===== config.mk =====
export PLATFORM = ihp-sg13g2
export DESIGN_NAME = apb_master_arbiter_flat
export DESIGN_NICKNAME = d
export VERILOG_FILES = /design/src/rtl/apb_master_arbiter_if.sv /design/src/rtl/apb_master_arbiter.sv /design/src/flat_wrapper.sv
export SDC_FILE = /design/constraint.sdc
export NUM_CORES = 1
export LEC_CHECK = 0
export ABC_CLOCK_PERIOD_IN_PS = 1100
export BUFFER_PORTS_ARGS = -buffer_cell sg13g2_buf_2
export CORE_UTILIZATION = 49
export CTS_CLUSTER_SIZE = 5
export DETAILED_ROUTE_END_ITERATION = 12
export PLACE_DENSITY = 0.77
export SYNTH_ARGS = -nofsm -noshare
export SYNTH_HDL_FRONTEND = slang
export SYNTH_SLANG_ARGS = --single-unit
export TNS_END_PERCENT = 100

===== constraint.sdc =====
create_clock -name PCLK -period 1.1 [get_ports PCLK]
set_input_delay 0.165 -clock PCLK [delete_from_list [all_inputs] [get_ports PCLK]]
set_output_delay 0.165 -clock PCLK [all_outputs]
set_load 0.05 [all_outputs]

===== src/rtl/apb_master_arbiter_if.sv =====
// APB bus bundle between the arbitrating master and a single slave.
// The master modport drives the request phase; the slave answers with data and status.
interface apb_master_arbiter_if #(
   parameter int ADDRWIDTH = 16,
   parameter int DATAWIDTH = 8
);
   logic                 PSEL;
   logic                 PENABLE;
   logic                 PWRITE;
   logic [ADDRWIDTH-1:0] PADDR;
   logic [DATAWIDTH-1:0] PWDATA;
   logic [DATAWIDTH-1:0] PRDATA;
   logic                 PREADY;
   logic                 PSLVERR;

   modport master (
      output PSEL, PENABLE, PWRITE, PADDR, PWDATA,
      input  PRDATA, PREADY, PSLVERR
   );

   modport slave (
      input  PSEL, PENABLE, PWRITE, PADDR, PWDATA,
      output PRDATA, PREADY, PSLVERR
   );
endinterface


===== src/rtl/apb_master_arbiter.sv =====
// Round-robin APB master sharing one slave between NREQ requesters,
// with a wait-state timeout that aborts a transfer the slave never completes.
module apb_master_arbiter #(
   parameter int ADDRWIDTH = 16,
   parameter int DATAWIDTH = 8,
   parameter int NREQ      = 2,
   parameter int TIMEOUT   = 16
) (
   input  logic                      PCLK,
   input  logic                      PRESET,
   input  logic [NREQ-1:0]           req_valid,
   input  logic [NREQ-1:0]           req_write,
   input  logic [NREQ*ADDRWIDTH-1:0] req_addr,
   input  logic [NREQ*DATAWIDTH-1:0] req_wdata,
   output logic [NREQ-1:0]           req_gnt,
   output logic [NREQ-1:0]           req_done,
   output logic [DATAWIDTH-1:0]      req_rdata,
   output logic                      req_err,
   apb_master_arbiter_if.master      apb
);

   localparam int PW = $clog2(NREQ);
   localparam int CW = $clog2(TIMEOUT + 2);

   typedef enum logic [1:0] {
      ST_IDLE,
      ST_SETUP,
      ST_ACCESS
   } state_t;

   state_t               state_q, state_d;
   logic [PW-1:0]        ptr_q, ptr_d;
   logic [CW-1:0]        cnt_q, cnt_d;
   logic [NREQ-1:0]      gnt_q, gnt_d;
   logic [NREQ-1:0]      done_q, done_d;
   logic [DATAWIDTH-1:0] rdata_q, rdata_d;
   logic                 err_q, err_d;
   logic                 psel_q, psel_d;
   logic                 pen_q, pen_d;
   logic                 pwrite_q, pwrite_d;
   logic [ADDRWIDTH-1:0] paddr_q, paddr_d;
   logic [DATAWIDTH-1:0] pwdata_q, pwdata_d;

   logic [NREQ-1:0]      elig;
   logic [PW-1:0]        win;
   logic                 found;

   // Requester finishing this cycle sits out one arbitration round.
   always_comb begin
      elig  = req_valid & ~done_q;
      win   = ptr_q;
      found = 1'b0;
      for (int k = 1; k <= NREQ; k++) begin
         if (!found && elig[(int'(ptr_q) + k) % NREQ]) begin
            found = 1'b1;
            win   = PW'((int'(ptr_q) + k) % NREQ);
         end
      end
   end

   always_comb begin
      state_d  = state_q;
      ptr_d    = ptr_q;
      cnt_d    = cnt_q;
      gnt_d    = gnt_q;
      done_d   = '0;
      rdata_d  = rdata_q;
      err_d    = err_q;
      psel_d   = psel_q;
      pen_d    = pen_q;
      pwrite_d = pwrite_q;
      paddr_d  = paddr_q;
      pwdata_d = pwdata_q;
      unique case (state_q)
         ST_IDLE: begin
            if (found) begin
               ptr_d    = win;
               gnt_d    = {{(NREQ-1){1'b0}}, 1'b1} << win;
               pwrite_d = req_write[win];
               paddr_d  = req_addr[win*ADDRWIDTH +: ADDRWIDTH];
               pwdata_d = req_wdata[win*DATAWIDTH +: DATAWIDTH];
               psel_d   = 1'b1;
               state_d  = ST_SETUP;
            end
         end
         ST_SETUP: begin
            pen_d   = 1'b1;
            cnt_d   = '0;
            state_d = ST_ACCESS;
         end
         ST_ACCESS: begin
            if (apb.PREADY) begin
               done_d  = gnt_q;
               err_d   = apb.PSLVERR;
               if (!pwrite_q) rdata_d = apb.PRDATA;
               psel_d  = 1'b0;
               pen_d   = 1'b0;
               gnt_d   = '0;
               state_d = ST_IDLE;
            end else if (TIMEOUT != 0 &&
                         cnt_q == CW'(TIMEOUT - 1)) begin
               done_d  = gnt_q;
               err_d   = 1'b1;
               rdata_d = '0;
               psel_d  = 1'b0;
               pen_d   = 1'b0;
               gnt_d   = '0;
               state_d = ST_IDLE;
            end else begin
               cnt_d = cnt_q + CW'(1);
            end
         end
         default: state_d = ST_IDLE;
      endcase
   end

   always_ff @(posedge PCLK or negedge PRESET) begin
      if (!PRESET) begin
         state_q  <= ST_IDLE;
         ptr_q    <= PW'(NREQ - 1);
         cnt_q    <= '0;
         gnt_q    <= '0;
         done_q   <= '0;
         rdata_q  <= '0;
         err_q    <= 1'b0;
         psel_q   <= 1'b0;
         pen_q    <= 1'b0;
         pwrite_q <= 1'b0;
         paddr_q  <= '0;
         pwdata_q <= '0;
      end else begin
         state_q  <= state_d;
         ptr_q    <= ptr_d;
         cnt_q    <= cnt_d;
         gnt_q    <= gnt_d;
         done_q   <= done_d;
         rdata_q  <= rdata_d;
         err_q    <= err_d;
         psel_q   <= psel_d;
         pen_q    <= pen_d;
         pwrite_q <= pwrite_d;
         paddr_q  <= paddr_d;
         pwdata_q <= pwdata_d;
      end
   end

   assign req_gnt     = gnt_q;
   assign req_done    = done_q;
   assign req_rdata   = rdata_q;
   assign req_err     = err_q;
   assign apb.PSEL    = psel_q;
   assign apb.PENABLE = pen_q;
   assign apb.PWRITE  = pwrite_q;
   assign apb.PADDR   = paddr_q;
   assign apb.PWDATA  = pwdata_q;

endmodule


===== src/flat_wrapper.sv =====
// flat-port wrapper written by rule: the top's interface ports become plain ports
module apb_master_arbiter_flat 
#(
   parameter int ADDRWIDTH = 16,
   parameter int DATAWIDTH = 8,
   parameter int NREQ      = 2,
   parameter int TIMEOUT   = 16
)
  (PCLK, PRESET, req_valid, req_write, req_addr, req_wdata, req_gnt, req_done, req_rdata, req_err, apb_PSEL, apb_PENABLE, apb_PWRITE, apb_PADDR, apb_PWDATA, apb_PRDATA, apb_PREADY, apb_PSLVERR);
  apb_master_arbiter_if #(.ADDRWIDTH(ADDRWIDTH), .DATAWIDTH(DATAWIDTH)) apb_i ();
  input  logic PCLK;
  input  logic PRESET;
  input  logic [NREQ-1:0] req_valid;
  input  logic [NREQ-1:0] req_write;
  input  logic [NREQ*ADDRWIDTH-1:0] req_addr;
  input  logic [NREQ*DATAWIDTH-1:0] req_wdata;
  output logic [NREQ-1:0] req_gnt;
  output logic [NREQ-1:0] req_done;
  output logic [DATAWIDTH-1:0] req_rdata;
  output logic req_err;
  output wire logic [$bits(apb_i.PSEL)-1:0] apb_PSEL;
  output wire logic [$bits(apb_i.PENABLE)-1:0] apb_PENABLE;
  output wire logic [$bits(apb_i.PWRITE)-1:0] apb_PWRITE;
  output wire logic [$bits(apb_i.PADDR)-1:0] apb_PADDR;
  output wire logic [$bits(apb_i.PWDATA)-1:0] apb_PWDATA;
  input wire logic [$bits(apb_i.PRDATA)-1:0] apb_PRDATA;
  input wire logic [$bits(apb_i.PREADY)-1:0] apb_PREADY;
  input wire logic [$bits(apb_i.PSLVERR)-1:0] apb_PSLVERR;
  assign apb_PSEL = apb_i.PSEL;
  assign apb_PENABLE = apb_i.PENABLE;
  assign apb_PWRITE = apb_i.PWRITE;
  assign apb_PADDR = apb_i.PADDR;
  assign apb_PWDATA = apb_i.PWDATA;
  assign apb_i.PRDATA = apb_PRDATA;
  assign apb_i.PREADY = apb_PREADY;
  assign apb_i.PSLVERR = apb_PSLVERR;
  apb_master_arbiter #(.ADDRWIDTH(ADDRWIDTH), .DATAWIDTH(DATAWIDTH), .NREQ(NREQ), .TIMEOUT(TIMEOUT)) u_core (.PCLK(PCLK), .PRESET(PRESET), .req_valid(req_valid), .req_write(req_write), .req_addr(req_addr), .req_wdata(req_wdata), .req_gnt(req_gnt), .req_done(req_done), .req_rdata(req_rdata), .req_err(req_err), .apb(apb_i));
endmodule

===== ihp-sg13g2_excerpts/config.mk =====
# From ihp-sg13g2/config.mk (excerpt)
# The design's config.mk overrides what is set with ?=.
export DONT_USE_CELLS += \
sg13g2_lgcp_1 \
sg13g2_sighold \
sg13g2_slgcp_1 \
sg13g2_dfrbp_2
export CORE_MARGIN ?= 17.5
export PLACE_DENSITY ?= 0.65
export MIN_ROUTING_LAYER    ?= Metal2
export MAX_ROUTING_LAYER    ?= Metal5

===== ihp-sg13g2_excerpts/tech.lef =====
# From ihp-sg13g2/lef/sg13g2_tech.lef (excerpt)
LAYER Metal1
  TYPE ROUTING ;
  DIRECTION HORIZONTAL ;
  PITCH 0.42 ;
  WIDTH 0.16 ;
END Metal1
LAYER Metal2
  TYPE ROUTING ;
  DIRECTION VERTICAL ;
  PITCH 0.48 ;
  WIDTH 0.20 ;
END Metal2
LAYER Metal3
  TYPE ROUTING ;
  DIRECTION HORIZONTAL ;
  PITCH 0.42 ;
  WIDTH 0.20 ;
END Metal3
LAYER Metal4
  TYPE ROUTING ;
  DIRECTION VERTICAL ;
  PITCH 0.48 ;
  WIDTH 0.20 ;
END Metal4
LAYER Metal5
  TYPE ROUTING ;
  DIRECTION HORIZONTAL ;
  PITCH 0.42 ;
  WIDTH 0.20 ;
END Metal5
# From ihp-sg13g2/lef/sg13g2_stdcell.lef (excerpt)
SITE CoreSite
  CLASS CORE ;
  SIZE 0.48 BY 3.78 ;
END CoreSite

===== ihp-sg13g2_excerpts/setRC.tcl =====
# From ihp-sg13g2/setRC.tcl (excerpt)
# kohm/um and pF/um, for estimates until the routed wires are extracted.
set_layer_rc -layer Metal2 -resistance 2.53519E-03 -capacitance 1.69121E-04
set_layer_rc -layer Metal3 -resistance 1.54329E-03 -capacitance 1.82832E-04
set_layer_rc -layer Metal4 -resistance 6.31424E-04 -capacitance 1.66454E-04
set_layer_rc -layer Metal5 -resistance 6.84051E-04 -capacitance 8.57431E-05
set_wire_rc -signal -resistance 2.07259E-03 -capacitance 1.73072E-04
set_wire_rc -clock -resistance 2.48603E-03 -capacitance 1.44812E-04

===== ihp-sg13g2_excerpts/cells.lib =====
/* Excerpt of the cell library that the flow read, with its values unchanged. Cells: for some kinds
   of gate, the type with the most total area after synthesis of run 1. Some cells of the worst
   setup path after synthesis of run 1 are included. Delay tables are given for some arcs of that
   path. Everything else is left out. */
/* ihp-sg13g2/lib/sg13g2_stdcell_typ_1p20V_25C.lib */
library (sg13g2_stdcell_typ_1p20V_25C) {
  delay_model : table_lookup;
  capacitive_load_unit (1,pf);
  leakage_power_unit : "1pW";
  time_unit : "1ns";
  voltage_unit : "1V";
  nom_temperature : 25;
  nom_voltage : 1.2;
  operating_conditions (sg13g2_stdcell_typ_1p20V_25C) {
    process : 1;
    temperature : 25;
    voltage : 1.2;
  }
  lu_table_template (TIMING_DELAY_7x7ds1) {
    variable_1 : input_net_transition;
    variable_2 : total_output_net_capacitance;
  }
  cell (sg13g2_a22oi_1) {
    area : 10.8486;
    cell_leakage_power : 138.865;
    pin (Y) {
      direction : "output";
      function : "!((A1*A2)+(B1*B2))";
    }
    pin (A1) {
      direction : "input";
      capacitance : 0.00310361;
    }
    pin (A2) {
      direction : "input";
      capacitance : 0.00309569;
    }
    pin (B1) {
      direction : "input";
      capacitance : 0.00303787;
    }
    pin (B2) {
      direction : "input";
      capacitance : 0.00301539;
    }
  }
  cell (sg13g2_buf_16) {
    area : 45.36;
    pin (X) {
      direction : "output";
      function : "A";
      timing () {
        related_pin : "A";
        timing_sense : positive_unate;
        timing_type : combinational;
        cell_rise (TIMING_DELAY_7x7ds1) {
          index_1 ("0.0186, 0.0966, 0.174, 0.3294, 0.6408, 1.263, 2.5074");
          index_2 ("0.001, 0.3744, 0.624, 1.0368, 1.728, 2.88, 4.8");
          values ( \
            "0.0559696, 0.129942, 0.174003, 0.246122, 0.366899, 0.567565, 0.901839", \
            "0.09361, 0.168776, 0.212744, 0.284899, 0.405533, 0.606663, 0.940961", \
            "0.118026, 0.195208, 0.238981, 0.311206, 0.431669, 0.632459, 0.966917", \
            "0.153532, 0.234971, 0.278392, 0.350112, 0.470125, 0.670778, 1.00496", \
            "0.20233, 0.294003, 0.336776, 0.408536, 0.527923, 0.72739, 1.06152", \
            "0.267844, 0.375442, 0.419163, 0.490642, 0.60992, 0.808407, 1.14129", \
            "0.357741, 0.487835, 0.534002, 0.609052, 0.728364, 0.926306, 1.25873" \
          );
        }
      }
    }
    pin (A) {
      direction : "input";
      capacitance : 0.0170499;
    }
  }
  cell (sg13g2_buf_8) {
    area : 23.5872;
    cell_leakage_power : 692.69;
    pin (X) {
      direction : "output";
      function : "A";
    }
    pin (A) {
      direction : "input";
      capacitance : 0.00856578;
    }
  }
  cell (sg13g2_dfrbpq_1) {
    area : 48.9888;
    cell_leakage_power : 510.516;
    pin (Q) {
      direction : "output";
      function : "IQ";
    }
    pin (CLK) {
      direction : "input";
      capacitance : 0.00276968;
    }
    pin (D) {
      direction : "input";
      capacitance : 0.00141962;
    }
    pin (RESET_B) {
      direction : "input";
      capacitance : 0.00508666;
    }
    ff (IQ,IQN) {
      clear : "RESET_B'";
      clocked_on : "CLK";
      next_state : "D";
    }
  }
  cell (sg13g2_mux2_1) {
    area : 18.144;
    cell_leakage_power : 246.339;
    pin (X) {
      direction : "output";
      function : "(!S*A0)+(S*A1)";
    }
    pin (A0) {
      direction : "input";
      capacitance : 0.00278055;
    }
    pin (A1) {
      direction : "input";
      capacitance : 0.00288461;
    }
    pin (S) {
      direction : "input";
      capacitance : 0.00505031;
    }
  }
  cell (sg13g2_mux2_2) {
    area : 19.9584;
    pin (X) {
      direction : "output";
      function : "(!S*A0)+(S*A1)";
      timing () {
        related_pin : "A0";
        timing_sense : positive_unate;
        timing_type : combinational;
        cell_rise (TIMING_DELAY_7x7ds1) {
          index_1 ("0.0186, 0.0966, 0.174, 0.3294, 0.6408, 1.263, 2.5074");
          index_2 ("0.001, 0.0468, 0.078, 0.1296, 0.216, 0.36, 0.6");
          values ( \
            "0.0900114, 0.167762, 0.211974, 0.28391, 0.403955, 0.603464, 0.935735", \
            "0.127689, 0.205887, 0.250026, 0.322191, 0.442057, 0.641677, 0.973898", \
            "0.155061, 0.234901, 0.279026, 0.35121, 0.471251, 0.670687, 1.00307", \
            "0.194989, 0.278658, 0.32297, 0.394923, 0.514834, 0.71444, 1.04688", \
            "0.250951, 0.342265, 0.38608, 0.45804, 0.577315, 0.776713, 1.10814", \
            "0.325153, 0.432411, 0.476736, 0.547934, 0.666702, 0.865451, 1.19719", \
            "0.415936, 0.547742, 0.597483, 0.670179, 0.788461, 0.987128, 1.31798" \
          );
        }
      }
    }
    pin (A0) {
      direction : "input";
      capacitance : 0.00277208;
    }
    pin (A1) {
      direction : "input";
      capacitance : 0.00287527;
    }
    pin (S) {
      direction : "input";
      capacitance : 0.00504218;
    }
  }
  cell (sg13g2_o21ai_1) {
    area : 9.072;
    cell_leakage_power : 126.64;
    pin (Y) {
      direction : "output";
      function : "!((A1+A2)*B1)";
    }
    pin (A1) {
      direction : "input";
      capacitance : 0.00337155;
    }
    pin (A2) {
      direction : "input";
      capacitance : 0.0033406;
    }
    pin (B1) {
      direction : "input";
      capacitance : 0.00320963;
    }
  }
}

## Word level (Yosys, flattened, before mapping)

Index checks and enable logic that the tools add are counted.

| storage, ports and cells | value |
|---|---|
| output and inout port bits | 40 |
| bits in registers | 48 |
| logic and storage cells | 80 |
| bits of input ports | 64 |

| cells by class | value |
|---|---|
| reductions and logical operators | 13 |
| order comparisons | 3 |
| add/sub/neg operators | 3 |
| bitwise logic cells | 4 |
| equal/unequal tests | 8 |
| shifts and indexed selects | 3 |
| multiplexer cells | 34 |

Operator list:

| cell | number |
|---|---|
| $shiftx 32x6->16 | 1 |
| $mux 8 | 3 |
| $mux 1 | 17 |
| $shiftx 16x5->8 | 1 |
| $mux 2 | 7 |
| $mux 5 | 2 |
| $pmux 5 s2 | 1 |
| $reduce_and 3->1 | 3 |
| $reduce_and 2->1 | 4 |
| $lt 2x3->1 const B | 2 |
| $ne 2x2->1 const B | 3 |
| $pmux 2 s3 | 1 |
| $reduce_bool 2->1 | 3 |
| $add 5x1->5 const B | 1 |
| $eq 5x4->1 const B | 1 |
| $pmux 1 s2 | 2 |
| $pmux 2 s2 | 1 |
| $ne 3x2->1 const B | 1 |
| $add 1x1->1 const B | 2 |
| $and 1x1->1 const A | 2 |
| $and 2x2->2 | 1 |
| $eq 2x1->1 const B | 1 |
| $eq 2x2->1 const B | 1 |
| $logic_not 2->1 | 1 |
| 6 further kinds | 6 |

## Logic depth before layout (Yosys ltp)

Gate-level depths: netlist of run 1.

| depth | value |
|---|---|
| depth after elaboration | 12 |
| gate-level depth with buffers | 6 |
| depth with buffers taken out | 4 |

## Least setup slack after synthesis of run 1

No wires, ideal clock.

| path | value |
|---|---|
| path type | register to register |
| start | register u_core.done_q[0] (netlist: u_core.req_done[0]) |
| end | register u_core.paddr_q[10] (netlist: u_core.apb.PADDR[10]) |
| slack | -0.015 ns |
| clock period less this slack | 1.115 ns |
| library setup time | 0.123 ns |
| data arrival time | 0.992 ns |
| stages on the path, launching flop included | 7 |
| data required time | 0.977 ns |
| cells stage by stage | dfrbpq_1 -> nand2b_2 -> mux2_2 -> buf_8 -> buf_16 -> mux2_1 -> mux2_1 |

| between the ends | value |
|---|---|
| longest elaborated chain between the ends | 10 |
| elaborated cells on any way between the ends | 16 |
| classes of those cells | 1 x shift; 10 x mux; 2 x bitwise; 3 x reduce/logical |

RTL lines:

| element | RTL line | source |
|---|---|---|
| start: declaration | apb_master_arbiter.sv:35 | `logic [NREQ-1:0] done_q, done_d;` |
| start signal: assignment | apb_master_arbiter.sv:136 | `done_q <= done_d;` |
| $not 2->2 * | apb_master_arbiter.sv:50 | `elig = req_valid & ~done_q;` |
| $and 2x2->2 * | apb_master_arbiter.sv:50 |  |
| $mux 1 (implied by the code) (3 in series) | apb_master_arbiter.sv:54 | `if (!found && elig[(int'(ptr_q) + k) % NREQ]) begin` |
| $mux 1 | apb_master_arbiter.sv:54 |  |
| $logic_not 1->1 | apb_master_arbiter.sv:54 |  |
| $logic_and 1x1->1 | apb_master_arbiter.sv:54 |  |
| $mux 1 | apb_master_arbiter.sv:54 |  |
| $shiftx 32x6->16 or $reduce_and 2->1 (tied branches) | - |  |
| end signal: assignment | apb_master_arbiter.sv:142 | `paddr_q <= paddr_d;` |
| end: declaration | apb_master_arbiter.sv:41 | `logic [ADDRWIDTH-1:0] paddr_q, paddr_d;` |

Every way passes the cells marked *; elsewhere a longest branch is shown, timed or not. The select of a mux whose other input is x is not followed.
A chain may end at the register's enable or synchronous reset.

## Worst setup path in the final report of run 1

| path | value |
|---|---|
| start | register u_core.done_q[0] (netlist: u_core.req_done[0]) |
| end | register u_core.pwdata_q[4] (netlist: u_core.apb.PWDATA[4]) |

| between the ends | value |
|---|---|
| longest elaborated chain between the ends | 10 |
| elaborated cells on any way between the ends | 16 |
| classes of those cells | 1 x shift; 10 x mux; 2 x bitwise; 3 x reduce/logical |

RTL lines:

| element | RTL line | source |
|---|---|---|
| $not 2->2 * | apb_master_arbiter.sv:50 |  |
| $and 2x2->2 * | apb_master_arbiter.sv:50 |  |
| $mux 1 (implied by the code) (3 in series) | apb_master_arbiter.sv:54 |  |
| $mux 1 | apb_master_arbiter.sv:54 |  |
| $logic_not 1->1 | apb_master_arbiter.sv:54 |  |
| $logic_and 1x1->1 | apb_master_arbiter.sv:54 |  |
| $mux 1 | apb_master_arbiter.sv:54 |  |
| $shiftx 16x5->8 or $reduce_and 2->1 (tied branches) | - |  |
| end signal: assignment | apb_master_arbiter.sv:143 | `pwdata_q <= pwdata_d;` |
| end: declaration | apb_master_arbiter.sv:42 | `logic [DATAWIDTH-1:0] pwdata_q, pwdata_d;` |

Marked as above.

## Cells and area after synthesis of run 1, for the excerpt's cell types

Cells by type:

| cell | number | area (sq um) |
|---|---|---|
| dfrbpq_1 | 48 | 2351.5 |
| mux2_1 | 43 | 780.2 |
| o21ai_1 | 22 | 199.6 |
| mux2_2 | 8 | 159.7 |
| a22oi_1 | 10 | 108.5 |
| buf_8 | 4 | 94.3 |
| buf_16 | 2 | 90.7 |
| types not in the excerpt (18) | 56 | 504.4 |
| all cells | 193 | 4288.9 |

## Cell delays on the worst setup path before layout of run 1

No wires, ideal clock.

| start of the path | value |
|---|---|
| path type | register to register |
| clock arrival at the launching flip-flop | 0.0000 ns |

Arc by arc:

| cell | timing arc | edges | input transition (ns) | load (pF) | cell delay (ns) | output arrival (ns) |
|---|---|---|---|---|---|---|
| dfrbpq_1 | CLK->Q | rise->rise | 0.0000 | 0.0522 | 0.2926 | 0.2926 |
| nand2b_2 | A_N->Y | rise->rise | 0.2186 | 0.0086 | 0.1568 | 0.4494 |
| mux2_2 | A0->X | rise->rise | 0.0427 | 0.0087 | 0.1148 | 0.5642 |
| buf_8 | A->X | rise->rise | 0.0413 | 0.0703 | 0.0941 | 0.6583 |
| buf_16 | A->X | rise->rise | 0.0487 | 0.0510 | 0.0804 | 0.7387 |
| mux2_1 | S->X | rise->fall | 0.0279 | 0.0028 | 0.1480 | 0.8868 |
| mux2_1 | A1->X | fall->fall | 0.0343 | 0.0014 | 0.1048 | 0.9916 |

| end of the path | value |
|---|---|
| data arrival time | 0.9916 ns |
| data required time | 0.9766 ns |
| slack | -0.0149 ns |

==> metrics.cfg, run 1 <==
[die]
die-area_mm2=0.01653
rows=24
taps=0
start_util_pct=50.77
dieHeight_um=128.6
dieWidth_um=128.6
io_pins=104
coreArea_mm2=0.008448

[grt]
grt_pass1_vias=2029
grtUsageTotal_pct=7.512
antenna_found_initial=0
grt_start_max_net_pins=9
grt_first_pass_wirelength_mm=13.30
overflow=0

[cells_and_area]
seqCellArea_mm2=0.002353
syn_to_final_growth_pct=27.50
drive_gt1_share_pct=39.46
nFillCells=407
final_util_pct=64.73
multi_input_area_mm2=0.001684
antenna_cells=0
final_nets=391

[hold_path]
worstHoldStart=apb_PSLVERR
hold_depth=3
holdPathEnd=u_core.req_err
hp-class=input port to flop

[cts]
cts_buffer_depth=2
htreeDepth=3
cts_sinks=48
cts_hold_buf=0
clock_latency_ns=0.24
cts_buffers=9
tritoncts=done
clk_pin_slew_worst_paths_ns=0.05
clock-root-buffer=buf_4

[worst_setup_path]
reg2reg_to=u_core.apb.PWDATA[4]
critPathArrivalTime_ns=1.14
crit_path_frequent_cell=mux2_1
critPathMaxStageDelay_ns=0.23
critPathCaptureType=flop
worst-setup-path-type=flop to flop
reg2reg_setup_slack_ns=0.08
rr_startpoint=u_core.req_done[0]
crit_slowest_cell=mux2_2
start_kind=flop
required_ns=1.22
reg2reg_depth=5
crit_chain=nand2b_2, mux2_2, buf_1, mux2_1, mux2_1
path_max_fanout=8

[yosys]
synth_top_flop_cell=dfrbpq_1
netlist_instances=193
synth_area_mm2=0.004289
syn_avg_cell_area_um2=22.22
synth_area_leaders=dfrbpq_1 (55%), mux2_1 (18%), o21ai_1 (4.7%)
synth_fp_nets=257
ys_warn_count=1
ys_seq_area_share_pct=54.83
yosysTopAreaCell=dfrbpq_1
ys_ff_latch=48
synthDistinctLibCells=25
synth_top_area_share_pct=54.83

[detailed_routing]
dr.first_iter.drc_count=73
via_per_inst=5.714
route.detailed.drc=0
firstDrtPassIters=6
vias=1897
drtAntennaViolNets=0
wirelength_mm=8.971
post_drt_wl_per_cell_um=27.02

[pwr]
powerDensity_mw_per_mm2=1440
ir_drop_uv=18380
power_leakage_nw=226.9
p_total_w=0.007874

[placement]
hpwl_mm=7.317
pre_cts_slack_ns=-0.003279
numPortBuffers=103
gp_congestion=0.5300

[timing]
slew_headroom_pct=90.58
slew_viol_final=0
setup_tns_ns=0
period_share_pct=93.08
setup_violations=0
skew_ns=0.008911
drv_fanout=0
worst_slew_pin_slew_ns=0.2362
hold_slack_ns=0.1257
hold_violations=0
fmax_mhz=976.7
rsz0062_at_grt=no
worst_slack_ns=0.07612
min_period_ns=1.024

[outcome]
status=finished clean

[run]
maxCapViolCount=0

-- synth_stat cells (2+ instances only) --
cell type / n
a22oi_1: 10
nor2b_1: 5
mux2_2: 8
a21o_1: 2
dfrbpq_1: 48
nor3_1: 4
nand2_1: 3
mux2_1: 43
buf_8: 4
a21oi_1: 6
inv_1: 8
nand2b_2: 2
a221oi_1: 3
nor2_1: 6
buf_16: 2
o21ai_1: 22
nand2b_1: 5
nand3_1: 2
buf_1: 3
and2_1: 2
-- where the power goes --
group,internal [W],switching (W)
registers,0.00342,0.000305
clock network,0.000372,0.000389
logic,0.00138,0.00201
-- flip-flops by register name (all words and copies together), names as in the netlist, 2 cells and up --
name / cells
u_core.apb.PADDR: 16
u_core.req_gnt: 2
u_core.state_q: 2
u_core.cnt_q: 5
u_core.req_rdata: 8
u_core.apb.PWDATA: 8
u_core.req_done: 2
-- layer usage --
layer	wire (um)	GRT usage [%]	vias to the layer above
Metal5	0	0	-
Metal2	4686	19.08	861
Metal4	152	0	0
Metal1	-	-	1008
Metal3	4133	11.81	28
-- how the worst max path moves through the flow --
stage	start	end	slack, ns
finish	u_core.req_done[0]	u_core.apb.PWDATA[4]	0.08
global route	u_core.state_q[1]	u_core.cnt_q[2]	0.009
CTS	u_core.apb.PWRITE	apb_PWRITE	0.04
detailed placement	req_valid[1]	u_core.apb.PWDATA[4]	-0.003
global placement	req_valid[1]	u_core.apb.PWDATA[5]	0.04
floorplan	u_core.req_done[1]	u_core.apb.PADDR[10]	0.06
-- critical path: cells and delay by family (launching register included) --
family / cells / cell delay, ns
flops: 1 / 0.19
simple gates: 1 / 0.11
mux: 3 / 0.48
buf+inv: 1 / 0.13
-- cell type report --
type | count | area share (%)
flip-flops and latches | 48 | 43.03
multi-input cells | 127 | 30.79
repair buffers | 133 | 22.06
clock buffers | 16 | 3.318
inverters | 8 | 0.7963
-- what timing repair did --
item                                    4_1_cts  5_1_grt
setup buffers                                 0        3
gates resized for setup                       0        2
endpoints found under the setup margin        0        3
-- cell families after synthesis --
logic type	Yosys count	synth area share, %
AND/OR/NAND/NOR	32	6.811
AO/OA/AOI/OAI	44	10.40
flip-flops	48	54.83
buffers and inverters	18	6.050
multiplexers	51	21.91
-- per-stage QoR --
step	instance area, um2	std cells
after floorplan	4291	193
after global placement	5258	313
after detailed placement	5258	313
after CTS	5440	329
after global routing	5469	332
final	5469	332
-- cells in the final DEF, fill, tap and decap left out --
master and count:
buf_2 106, dfrbpq_1 47, mux2_1 43, buf_1 31, o21ai_1 22, a22oi_1 10, buf_4 9, inv_1 8
mux2_2 8, nor2_1 6, nor2b_1 5, a21oi_1 5, nand2b_1 5, nor3_1 4, nand2_1 3, a221oi_1 3
buf_8 3, nand2b_2 2, a21oi_2 2, and2_1 2, nand3_1 2, a21o_1 2, and4_1 1, nand4_1 1
or2_1 1, dfrbpq_2 1
Note: power is estimated with default switching activity, not from simulation.
==> run 2, diff against run 1 <==
CORE_ASPECT_RATIO = 1.2   (was not set)
==> metrics.cfg, run 2 (synthesis gave the netlist of run 1 again) <==
[outcome]
status=finished clean

[timing]
worst_slew_pin_slew_ns=0.2286
setup_tns_ns=0
hold_slack_ns=0.1432
slew_headroom_pct=90.88
worst_slack_ns=0.09025
drv_fanout=0
hold_violations=0
period_share_pct=91.80
slew_viol_final=0
setup_violations=0
rsz0062_at_grt=no
fmax_mhz=990.3
skew_ns=0.006106
min_period_ns=1.010

[detailed_routing]
drtAntennaViolNets=0
dr.first_iter.drc_count=72
post_drt_wl_per_cell_um=27.69
route.detailed.drc=0
wirelength_mm=9.081
firstDrtPassIters=4
vias=1835
via_per_inst=5.595

[cts]
cts_setup_buffers=0
cts_hold_buf=0
tritoncts=done
cts_sinks=48
cts_resized=0
cts_buffer_depth=2
clk_pin_slew_worst_paths_ns=0.05
htreeDepth=3
cts_buffers=9
clock_latency_ns=0.23
clock-root-buffer=buf_4

[cells_and_area]
final_cell_mix=buf_2 (113), dfrbpq_1 (47), mux2_1 (43), o21ai_1 (22), buf_1 (18)
antenna_cells=0
largest_reg_flops=16
nFillCells=415
final_nets=387
final_area_mm2=0.005458
final_common_cell=buf_2
fin_cells=328
drive_gt1_share_pct=42.68
syn_to_final_growth_pct=27.24

[die]
rows=26
die-area_mm2=0.01656
start_util_pct=51.37
coreArea_mm2=0.008350
dieWidth_um=120.4
taps=0
io_pins=104
dieHeight_um=137.5

[placement]
place_area_mm2=0.005271
pre_cts_slack_ns=0.02775
gp_congestion=0.5078
numPortBuffers=103
hpwl_mm=7.349
place_inst=312

[worst_setup_path]
required_ns=1.22
critPathArrivalTime_ns=1.13
critPathCaptureType=flop
worst-setup-path-type=flop to flop
path_max_fanout=8
start_kind=flop

[pwr]
ir_drop_uv=22220
powerDensity_mw_per_mm2=1444
power_leakage_nw=218.0

[grt]
grtUsageTotal_pct=7.543
grt_start_max_net_pins=9
grt_first_pass_wirelength_mm=13.69
overflow=0
antenna_found_initial=0
grt_pass1_vias=2012

[run]
maxCapViolCount=0

[hold_path]
hp-class=input port to flop

run 2: cell count changes in the layout (fill, tap and decap cells not counted):
| cell | before | now |
|---|---|---|
| buf_8 | 3 | 2 |
| buf_1 | 31 | 18 |
| buf_4 | 9 | 12 |
| buf_2 | 106 | 113 |
run 2: critical path: stages (launching register included):
cell and delay, ns:
dfrbpq_2 0.19, nand2b_2 0.11, mux2_2 0.17, buf_2 0.15, mux2_2 0.16, mux2_1 0.11
run 2: worst paths after layout:
check | start | depth (start not counted) | to | slack, ns
worst min register to register | u_core.req_gnt[0] | 1 | u_core.req_done[0] | 0.29
min in group asynchronous | PRESET | 1 | u_core.req_rdata[0] | 0.18
worst max-delay path | u_core.req_done[0] | 5 | u_core.apb.PADDR[0] | 0.09
worst max register to register | u_core.req_done[0] | 5 | u_core.apb.PADDR[0] | 0.09
worst min-delay path | apb_PRDATA[3] | 3 | u_core.req_rdata[3] | 0.14
max in group asynchronous | PRESET | 3 | u_core.apb.PENABLE | 0.57
run 2: cell type report:
type,count,area (um2),share of cell area [%]
Inverter,8,43.55,0.7979
Clock buffer,16,181.4,3.324
Timing Repair Buffer,129,1196,21.91
Multi-Input combinational cell,127,1684,30.85
Sequential cell,48,2353,43.12
run 2: where the power goes:
group          switching (W)  internal (W)
Clock               0.000385      0.000372
Combinational        0.00200       0.00138
Sequential          0.000314       0.00342
Total                0.00270       0.00518
run 2: routing by layer:
metal	GRT usage (%)	vias up	wire, um
Metal2	20.30	821	5342
Metal5	0	-	0
Metal4	0	0	82
Metal3	10.79	13	3656
Metal1	-	1001	-
run 2: stage by stage:
step | power (W) | util [%]
final | 0.007879 | 65.36
after CTS | 0.007935 | 65.30
after global routing | 0.008232 | 65.36
after global placement | 0.007125 | 63.12
after floorplan | 0.006326 | -
after detailed placement | 0.007182 | 63.12
==> run 3, diff against run 2 <==
SETUP_SLACK_MARGIN = 0.15   (was not set)
==> metrics.cfg, run 3 (synthesis gave the netlist of run 1 again) <==
[cells_and_area]
seqCellArea_mm2=0.002361
syn_to_final_growth_pct=31.98
final_nets=399
final_common_cell=buf_2
final_cell_mix=buf_2 (114), mux2_1 (43), dfrbpq_1 (43), o21ai_1 (22), buf_1 (22)
multi_input_area_mm2=0.001691
largest_reg_flops=16
antenna_cells=0
drive_gt1_share_pct=45.13
nFillCells=395

[cts]
cts_buffer_depth=2
clk_pin_slew_worst_paths_ns=0.05
htreeDepth=3
clock_latency_ns=0.23
cts_buffers=9
tritoncts=done
clock-root-buffer=buf_4
cts_sinks=48

[worst_setup_path]
critPathTopFamily=multiplexers
crit_path_frequent_cell=mux2_2
critPathCaptureType=flop
path_max_fanout=8
start_kind=flop
worst-setup-path-type=flop to flop
critPathArrivalTime_ns=1.14
critPathMaxStageDelay_ns=0.23
crit_chain=nand2b_2, mux2_2, buf_8, mux2_2, mux2_1
crit_slowest_cell=mux2_2
crit_buf_inv=1
required_ns=1.22

[placement]
gp_congestion=0.5130
numPortBuffers=103
hpwl_mm=7.473

[pwr]
powerDensity_mw_per_mm2=1434
power_leakage_nw=210.7
ir_drop_uv=13760
p_total_w=0.008117

[timing]
hold_violations=0
slew_headroom_pct=90.56
min_period_ns=1.018
setup_tns_ns=0
setup_violations=0
worst_slew_pin_slew_ns=0.2366
slew_viol_final=0
drv_fanout=0
fmax_mhz=981.8
skew_ns=0.002803
period_share_pct=92.59
rsz0062_at_grt=yes

[run]
maxCapViolCount=0

[grt]
metal2_usage_pct=21.64
grt_first_pass_wirelength_mm=13.77
overflow=0
use_metal3_pct=10.06
grt_pass1_vias=1973
grtUsageTotal_pct=7.653
grt-busiest-layer=Metal2
grt_util_metal4_pct=0.05479
grt_start_max_net_pins=9
antenna_found_initial=0

[detailed_routing]
drtAntennaViolNets=0
post_drt_wl_per_cell_um=27.42
route.detailed.drc=0
vias=1889
wirelength_mm=9.295
firstDrtPassIters=4
via_per_inst=5.572
dr.first_iter.drc_count=75

[die]
die-area_mm2=0.01656
coreArea_mm2=0.008350
dieWidth_um=120.4
io_pins=104
rows=26
start_util_pct=51.37
dieHeight_um=137.5
taps=0

[hold_path]
hp-class=input port to flop

[outcome]
status=finished clean

[run 3: stage by stage]
stage	setup slack, ns	util (%)	instances	hold slack (ns)	instance area, um2
4_1_cts	0.08097	66.60	332	0.1174	5561
3_3_place_gp	0.04235	62.95	314	0.2792	5256
2_1_floorplan	0.06839	-	193	0.2620	4293
5_1_grt	0.03685	67.80	339	0.1164	5661
3_5_place_dp	0.01683	62.95	314	0.2912	5256
6_report	0.08151	67.80	339	0.1278	5661
[run 3: final timing paths]
path                                    startpoint              endpoint  slack [ns]  cells past startpoint
max in group asynchronous                   PRESET       u_core.cnt_q[0]        0.60                      3
worst min register to register   u_core.req_gnt[0]    u_core.req_done[0]        0.29                      1
worst min-delay path                   apb_PSLVERR        u_core.req_err        0.13                      3
min in group asynchronous                   PRESET  u_core.apb.PADDR[12]        0.19                      1
worst max-delay path            u_core.req_done[0]   u_core.apb.PADDR[1]        0.08                      5
worst max register to register  u_core.req_done[0]   u_core.apb.PADDR[1]        0.08                      5
[run 3: cell type report]
class	instances	share of cell area, %
Inverter	8	0.7692
Multi-Input combinational cell	127	29.87
Clock buffer	15	3.077
Sequential cell	48	41.70
Timing Repair Buffer	141	24.58
[run 3: where the power goes]
group	switching (W)	internal (W)
Sequential	0.000310	0.00343
Combinational	0.00207	0.00157
Clock	0.000382	0.000362
Total	0.00276	0.00536
[run 3: timing repair]
item / in CTS / in global routing
setup buffers: 3 / 7
setup endpoints to repair: 42 / 44
pin swaps: 0 / 4
hold buffers: 0 / 0
resized for setup: 19 / 12
[run 3: metal layers]
layer   routed length (um)  vias to the layer above
Metal5                   0                        -
Metal4                 123                        0
Metal3                3434                       24
Metal2                5737                      839
Metal1                   -                     1026
[run 3: tightest hold or removal path, delay by kind of cell]
kind | cells | cell delay, ns
AND/OR/NAND/NOR | 1 | 0.05
AO/OA/AOI/OAI | 1 | 0.05
buffers and inverters | 1 | 0.06
